**src/rtl/mem_pkg.sv**
```systemverilog
// Shared types and default widths for the memory front-end and memory_subsystem.
package mem_pkg;

    localparam int unsigned ADDR_WIDTH = 14;
    localparam int unsigned DATA_WIDTH = 16;

    typedef enum logic [1:0] {
        IDLE = 2'd0,
        BUSY = 2'd1,
        DONE = 2'd2
    } arb_state_t;

    typedef enum logic [1:0] {
        INVALID   = 2'd0,
        SHARED    = 2'd1,
        EXCLUSIVE = 2'd2,
        MODIFIED  = 2'd3
    } coherency_t;

endpackage

```
**src/rtl/rr_pick.sv**
```systemverilog
// Round-robin picker: first set request at or above rr_ptr, wrapping.
module rr_pick #(
    parameter int unsigned N = 4
) (
    input  logic [N-1:0]                           req,
    input  logic [((N > 1) ? $clog2(N) : 1)-1:0]   rr_ptr,
    output logic [N-1:0]                           win_onehot_c,
    output logic [((N > 1) ? $clog2(N) : 1)-1:0]   win_idx_c,
    output logic                                   any_req_c
);

    localparam int unsigned PW = (N > 1) ? $clog2(N) : 1;

    logic          found;
    logic [PW-1:0] cand;

    // Walk the request vector starting at rr_ptr; first hit wins.
    always_comb begin
        win_onehot_c = '0;
        win_idx_c    = '0;
        found        = 1'b0;
        cand         = '0;
        for (int unsigned k = 0; k < N; k++) begin
            cand = PW'((32'(rr_ptr) + k) % N);
            if (!found && req[cand]) begin
                found              = 1'b1;
                win_idx_c          = cand;
                win_onehot_c[cand] = 1'b1;
            end
        end
    end

    assign any_req_c = |req;

endmodule

```
**src/rtl/mem_req_arbiter.sv**
```systemverilog
// Round-robin arbiter that serialises processor read/write requests onto one memory port.
module mem_req_arbiter #(
    parameter int unsigned NUM_PROCESSORS = 4,
    parameter int unsigned ADDR_WIDTH     = mem_pkg::ADDR_WIDTH,
    parameter int unsigned DATA_WIDTH     = mem_pkg::DATA_WIDTH,
    parameter int unsigned TIMEOUT        = 32
) (
    input  logic                                 clk,
    input  logic                                 reset_n,
    input  logic [NUM_PROCESSORS-1:0]            proc_req,
    input  logic [NUM_PROCESSORS-1:0]            proc_we,
    input  logic [NUM_PROCESSORS*ADDR_WIDTH-1:0] proc_addr,
    input  logic [NUM_PROCESSORS*DATA_WIDTH-1:0] proc_wdata,
    output logic [NUM_PROCESSORS-1:0]            proc_grant,
    output logic [NUM_PROCESSORS-1:0]            proc_done,
    output logic                                 proc_err,
    output logic [DATA_WIDTH-1:0]                proc_rdata,
    output logic                                 mem_read_req,
    output logic                                 mem_write_req,
    output logic [ADDR_WIDTH-1:0]                mem_addr,
    output logic [DATA_WIDTH-1:0]                mem_write_data,
    output logic [NUM_PROCESSORS-1:0]            mem_proc_sel,
    input  logic [NUM_PROCESSORS-1:0]            mem_proc_resp,
    input  logic [DATA_WIDTH-1:0]                mem_read_data
);

    import mem_pkg::*;

    localparam int unsigned PTR_W = (NUM_PROCESSORS > 1) ? $clog2(NUM_PROCESSORS) : 1;
    localparam int unsigned CNT_W = (TIMEOUT > 1) ? $clog2(TIMEOUT) : 1;

    arb_state_t                state, state_nxt;
    logic [PTR_W-1:0]          rr_ptr, rr_ptr_nxt;
    logic [CNT_W-1:0]          tmo_cnt, tmo_cnt_nxt;

    logic [NUM_PROCESSORS-1:0] grant_nxt, done_nxt, sel_nxt;
    logic                      err_nxt, rd_nxt, wr_nxt;
    logic [DATA_WIDTH-1:0]     rdata_nxt, wdata_nxt;
    logic [ADDR_WIDTH-1:0]     addr_nxt;

    logic [NUM_PROCESSORS-1:0] win_onehot_c;
    logic [PTR_W-1:0]          win_idx_c;
    logic                      any_req_c;

    logic [ADDR_WIDTH-1:0]     addr_arr  [NUM_PROCESSORS];
    logic [DATA_WIDTH-1:0]     wdata_arr [NUM_PROCESSORS];

    // Unpack per-processor address and write-data slices.
    for (genvar g = 0; g < NUM_PROCESSORS; g++) begin : g_unpack
        assign addr_arr[g]  = proc_addr[g*ADDR_WIDTH +: ADDR_WIDTH];
        assign wdata_arr[g] = proc_wdata[g*DATA_WIDTH +: DATA_WIDTH];
    end

    rr_pick #(
        .N (NUM_PROCESSORS)
    ) u_pick (
        .req          (proc_req),
        .rr_ptr       (rr_ptr),
        .win_onehot_c (win_onehot_c),
        .win_idx_c    (win_idx_c),
        .any_req_c    (any_req_c)
    );

    // State register and all registered outputs.
    always_ff @(posedge clk) begin
        if (!reset_n) begin
            state          <= IDLE;
            rr_ptr         <= '0;
            tmo_cnt        <= '0;
            proc_grant     <= '0;
            proc_done      <= '0;
            proc_err       <= 1'b0;
            proc_rdata     <= '0;
            mem_read_req   <= 1'b0;
            mem_write_req  <= 1'b0;
            mem_addr       <= '0;
            mem_write_data <= '0;
            mem_proc_sel   <= '0;
        end else begin
            state          <= state_nxt;
            rr_ptr         <= rr_ptr_nxt;
            tmo_cnt        <= tmo_cnt_nxt;
            proc_grant     <= grant_nxt;
            proc_done      <= done_nxt;
            proc_err       <= err_nxt;
            proc_rdata     <= rdata_nxt;
            mem_read_req   <= rd_nxt;
            mem_write_req  <= wr_nxt;
            mem_addr       <= addr_nxt;
            mem_write_data <= wdata_nxt;
            mem_proc_sel   <= sel_nxt;
        end
    end

    // Next-state and next-output logic; memory side only changes on grant or completion.
    always_comb begin
        state_nxt   = state;
        rr_ptr_nxt  = rr_ptr;
        tmo_cnt_nxt = tmo_cnt;
        grant_nxt   = proc_grant;
        done_nxt    = '0;
        err_nxt     = 1'b0;
        rdata_nxt   = proc_rdata;
        rd_nxt      = mem_read_req;
        wr_nxt      = mem_write_req;
        addr_nxt    = mem_addr;
        wdata_nxt   = mem_write_data;
        sel_nxt     = mem_proc_sel;

        unique case (state)
            IDLE: begin
                if (any_req_c) begin
                    state_nxt   = BUSY;
                    grant_nxt   = win_onehot_c;
                    sel_nxt     = win_onehot_c;
                    addr_nxt    = addr_arr[win_idx_c];
                    wdata_nxt   = wdata_arr[win_idx_c];
                    wr_nxt      = proc_we[win_idx_c];
                    rd_nxt      = !proc_we[win_idx_c];
                    tmo_cnt_nxt = '0;
                    rr_ptr_nxt  = (win_idx_c == PTR_W'(NUM_PROCESSORS - 1)) ?
                                  '0 : win_idx_c + PTR_W'(1);
                end
            end
            BUSY: begin
                tmo_cnt_nxt = tmo_cnt + CNT_W'(1);
                if (|(mem_proc_resp & mem_proc_sel)) begin
                    state_nxt   = DONE;
                    done_nxt    = proc_grant;
                    rdata_nxt   = mem_read_req ? mem_read_data : proc_rdata;
                    rd_nxt      = 1'b0;
                    wr_nxt      = 1'b0;
                    sel_nxt     = '0;
                    tmo_cnt_nxt = '0;
                end else if (tmo_cnt == CNT_W'(TIMEOUT - 1)) begin
                    state_nxt   = DONE;
                    done_nxt    = proc_grant;
                    err_nxt     = 1'b1;
                    rdata_nxt   = '0;
                    rd_nxt      = 1'b0;
                    wr_nxt      = 1'b0;
                    sel_nxt     = '0;
                    tmo_cnt_nxt = '0;
                end
            end
            DONE: begin
                state_nxt = IDLE;
                grant_nxt = '0;
            end
            default: begin
                state_nxt = IDLE;
            end
        endcase
    end

endmodule

```
**config.mk**
```make
export PLATFORM = asap7
export DESIGN_NAME = mem_req_arbiter
export DESIGN_NICKNAME = d
export VERILOG_FILES = /design/src/rtl/mem_pkg.sv /design/src/rtl/rr_pick.sv /design/src/rtl/mem_req_arbiter.sv
export SDC_FILE = /design/constraint.sdc
export NUM_CORES = 1
export LEC_CHECK = 0
export BUFFER_PORTS_ARGS = -buffer_cell BUFx2_ASAP7_75t_R
export CAP_MARGIN = 25
export CORE_MARGIN = 0.75
export CORE_UTILIZATION = 45
export CORNER = TC
export DETAILED_ROUTE_END_ITERATION = 12
export HOLD_SLACK_MARGIN = 6.0
export PLACE_DENSITY_LB_ADDON = 0.15
export SLEW_MARGIN = 10
export SYNTH_ARGS = -nofsm -noshare
export SYNTH_HDL_FRONTEND = slang
export SYNTH_SLANG_ARGS = --single-unit
```
**constraint.sdc**
```tcl
# times in ps, capacitances in fF
create_clock -name clk -period 660 [get_ports clk]
set_input_delay 99 -clock clk [delete_from_list [all_inputs] [get_ports clk]]
set_output_delay 99 -clock clk [all_outputs]
set_load 2 [all_outputs]
```
==> flow_metrics.py <==
metrics = {
    "run_status": {
        "status": "finished clean",
    },
    "worst_setup_path": {
        "end_kind": "flop",
        "cpMaxStageDelayCell": "OA21x2",
        "required_ps": 713,
        "path_cells": "INVx1, AOI221x1, BUFx3, OA21x2, XNOR2x2, AOI21x1",
        "path_max_fanout": 37,
        "critPathKind": "reg -> reg",
        "arrival_ps": 429,
        "slowest_delay_ps": 98,
        "critPathLaunchType": "flop",
    },
    "pwr": {
        "p_leak_nw": 74.6,
        "irDropWorstVdd_mv": 1.44,
        "power_mw": 0.562,
        "powerDensity_nw_per_um2": 6720,
    },
    "timing": {
        "finalSetupTns_ps": 0,
        "worst_slew_pin_slew_ps": 200,
        "skew_ps": 3.98,
        "slew_headroom_pct": 37.5,
        "setup_viol": 0,
        "maxClockFrequency_ghz": 2.66,
        "drv_slew": 0,
        "hold_viol": 0,
        "hold_slack_ps": 53.0,
        "min_period_ps": 376,
        "grt_setup_unrepaired": "false",
        "finalCritPeriodShare_pct": 56.9,
    },
    "place": {
        "finalWeightedCongestion": 0.562,
        "hpwl_mm": 1.27,
        "place_area_um2": 81.8,
        "io_buffers": 210,
    },
    "synth": {
        "synth_area_leader_cell": "DFFHQNx1",
        "synth_comb_area_leader": "compound AO/OA/AOI/OAI gates",
        "postSynthCellCount": 544,
        "yosysSeqAreaShare_pct": 30.0,
        "synthTopCellsByArea": "DFFHQNx1 30%, OA211x2 18%, OA21x2 5.6%, OA31x2 5.5%, BUFx2 5.1%",
        "synth_seq_cells": 70,
        "syn_nets": 694,
        "ys_types": 33,
        "synthFlopType": "DFFHQNx1",
        "synth-simple-area-share_pct": 11.5,
        "synth-compound-area-share_pct": 46.4,
        "yosys.area_share.xor_xnor_pct": 0.472,
        "yosys.area_share.adder_pct": 0,
        "ys_warn_count": 1,
        "async_flop_share_pct": 0,
        "syn_area_um2": 68.0,
        "yosysTopAreaCellShare_pct": 30.0,
        "avgSynthCellArea_um2": 0.125,
    },
    "layout": {
        "final_cell_mix": "210 x BUFx2, 106 x OA211x2, 75 x INVx1",
        "layout_commonest_cell": "BUFx2",
        "antenna_cells": 0,
        "multiInputGateArea_um2": 39.7,
        "num-fill-cells": 849,
        "utilization_pct": 56.1,
        "syn_to_final_growth_pct": 23.0,
        "layout.nets": 863,
        "fin_area_um2": 83.6,
        "regArea_um2": 20.4,
        "drive_gt1_share_pct": 59.1,
    },
    "cts": {
        "post_cts_resized": 0,
        "cts-buffers-inserted": 9,
        "insertion_delay_ps": 62,
        "postCtsSetupBuffers": 0,
        "cts.path.max_buffers": 2,
        "cts_tree": "built",
        "clk_pin_slew_ps": 22,
        "clkSinkCount": 70,
        "cts-root-buf": "BUFx4",
        "htreeDepth": 3,
        "hold_buffers": 0,
    },
    "worst_hold_path": {
        "hold_path.class": "reg -> reg",
    },
    "grt": {
        "grt_max_degree": 62,
        "grt_pass1_wl_mm": 2.71,
        "grt_pass1_vias": 5741,
        "grt_util_all_layers_pct": 10.9,
        "grt-ovfl-total": 0,
    },
    "die": {
        "die_x_um": 13.8,
        "fp.dieH_um": 13.8,
        "fp-row-count": 45,
        "io_pins": 211,
        "core_um2": 149,
        "initial_utilization_pct": 45.6,
        "dieArea_um2": 190,
    },
    "drt": {
        "viasPerCell": 7.52,
        "drt_iter0_markers": 148,
        "wl_mm": 1.71,
        "antenna_left": 0,
        "remaining_drc_errors": 0,
        "route.vias.total": 6064,
        "wire_per_inst_um": 2.12,
        "first_pass_iters": 4,
    },
    "run": {
        "maxCapViolations": 0,
    },
}
-- per-stage QoR --
step                      instances  setup slack, ps
after floorplan                 544              353
after global placement          792              253
after detailed placement        792              247
after CTS                       806              289
after global routing            806              270
final                           806              284
-- critical path, delay by kind of cell, from the launching register on --
| family | cells | cell delay, ps |
|---|---|---|
| compound gates | 3 | 132 |
| buf+inv | 2 | 74 |
| flops | 1 | 83 |
| xor+xnor | 1 | 59 |
-- registers in the layout, summed over array words and instances, names as in the netlist --
register        cells
mem_addr           14
mem_proc_sel        4
mem_read_req        1
mem_write_data     16
mem_write_req       1
proc_done           4
proc_err            1
proc_grant          4
proc_rdata         16
rr_ptr              2
state               2
tmo_cnt             5
-- where the power goes --
group / total (mW) / internal (mW) / switching, mW
Sequential: 0.187 / 0.173 / 0.0138
Clock: 0.0945 / 0.0498 / 0.0446
Combinational: 0.280 / 0.123 / 0.157
Total: 0.562 / 0.346 / 0.216
-- logic make-up after synthesis --
logic type / Yosys count
AOI/OAI and AO/OA: 254
xor gates and xnor gates: 2
buffers and inverters: 132
DFF: 70
and+or+nand+nor: 86
-- synth_stat cells, types with 12 or more instances --
library cell / number
AND2x2: 23
INVx1: 75
AOI221x1: 12
BUFx2: 48
OR3x1: 16
AOI21x1: 27
AO21x1: 30
AND3x1: 25
DFFHQNx1: 70
OA211x2: 106
OA31x2: 17
OA21x2: 37
-- area by class of cell --
| type | instances | share of cell area, % |
|---|---|---|
| Clock buffer | 12 | 2.01 |
| Clock inverter | 2 | 0.174 |
| Inverter | 75 | 3.92 |
| Tap cell | 90 | 3.14 |
| Timing Repair Buffer | 215 | 18.8 |
| Multi-Input combinational cell | 342 | 47.5 |
| Sequential cell | 70 | 24.4 |
-- worst paths after layout --
kind                 start      endpoint  slack [ps]  cells past startpoint
max              rr_ptr[1]     rr_ptr[1]         284                      6
min          proc_grant[0]  proc_done[0]          53                      1
max reg2reg      rr_ptr[1]     rr_ptr[1]         284                      6
min reg2reg  proc_grant[0]  proc_done[0]          53                      1
-- per-layer routing --
metal  up-vias  GRT usage, %  wire length [um]
M2        3174          23.8               621
M7           -             0                 1
M1        2334             -                 -
M5           2          4.46                99
M3         420          21.2               808
M6           2             0                 0
M4         132          3.87               180
Power figures use the tool's default switching activity.
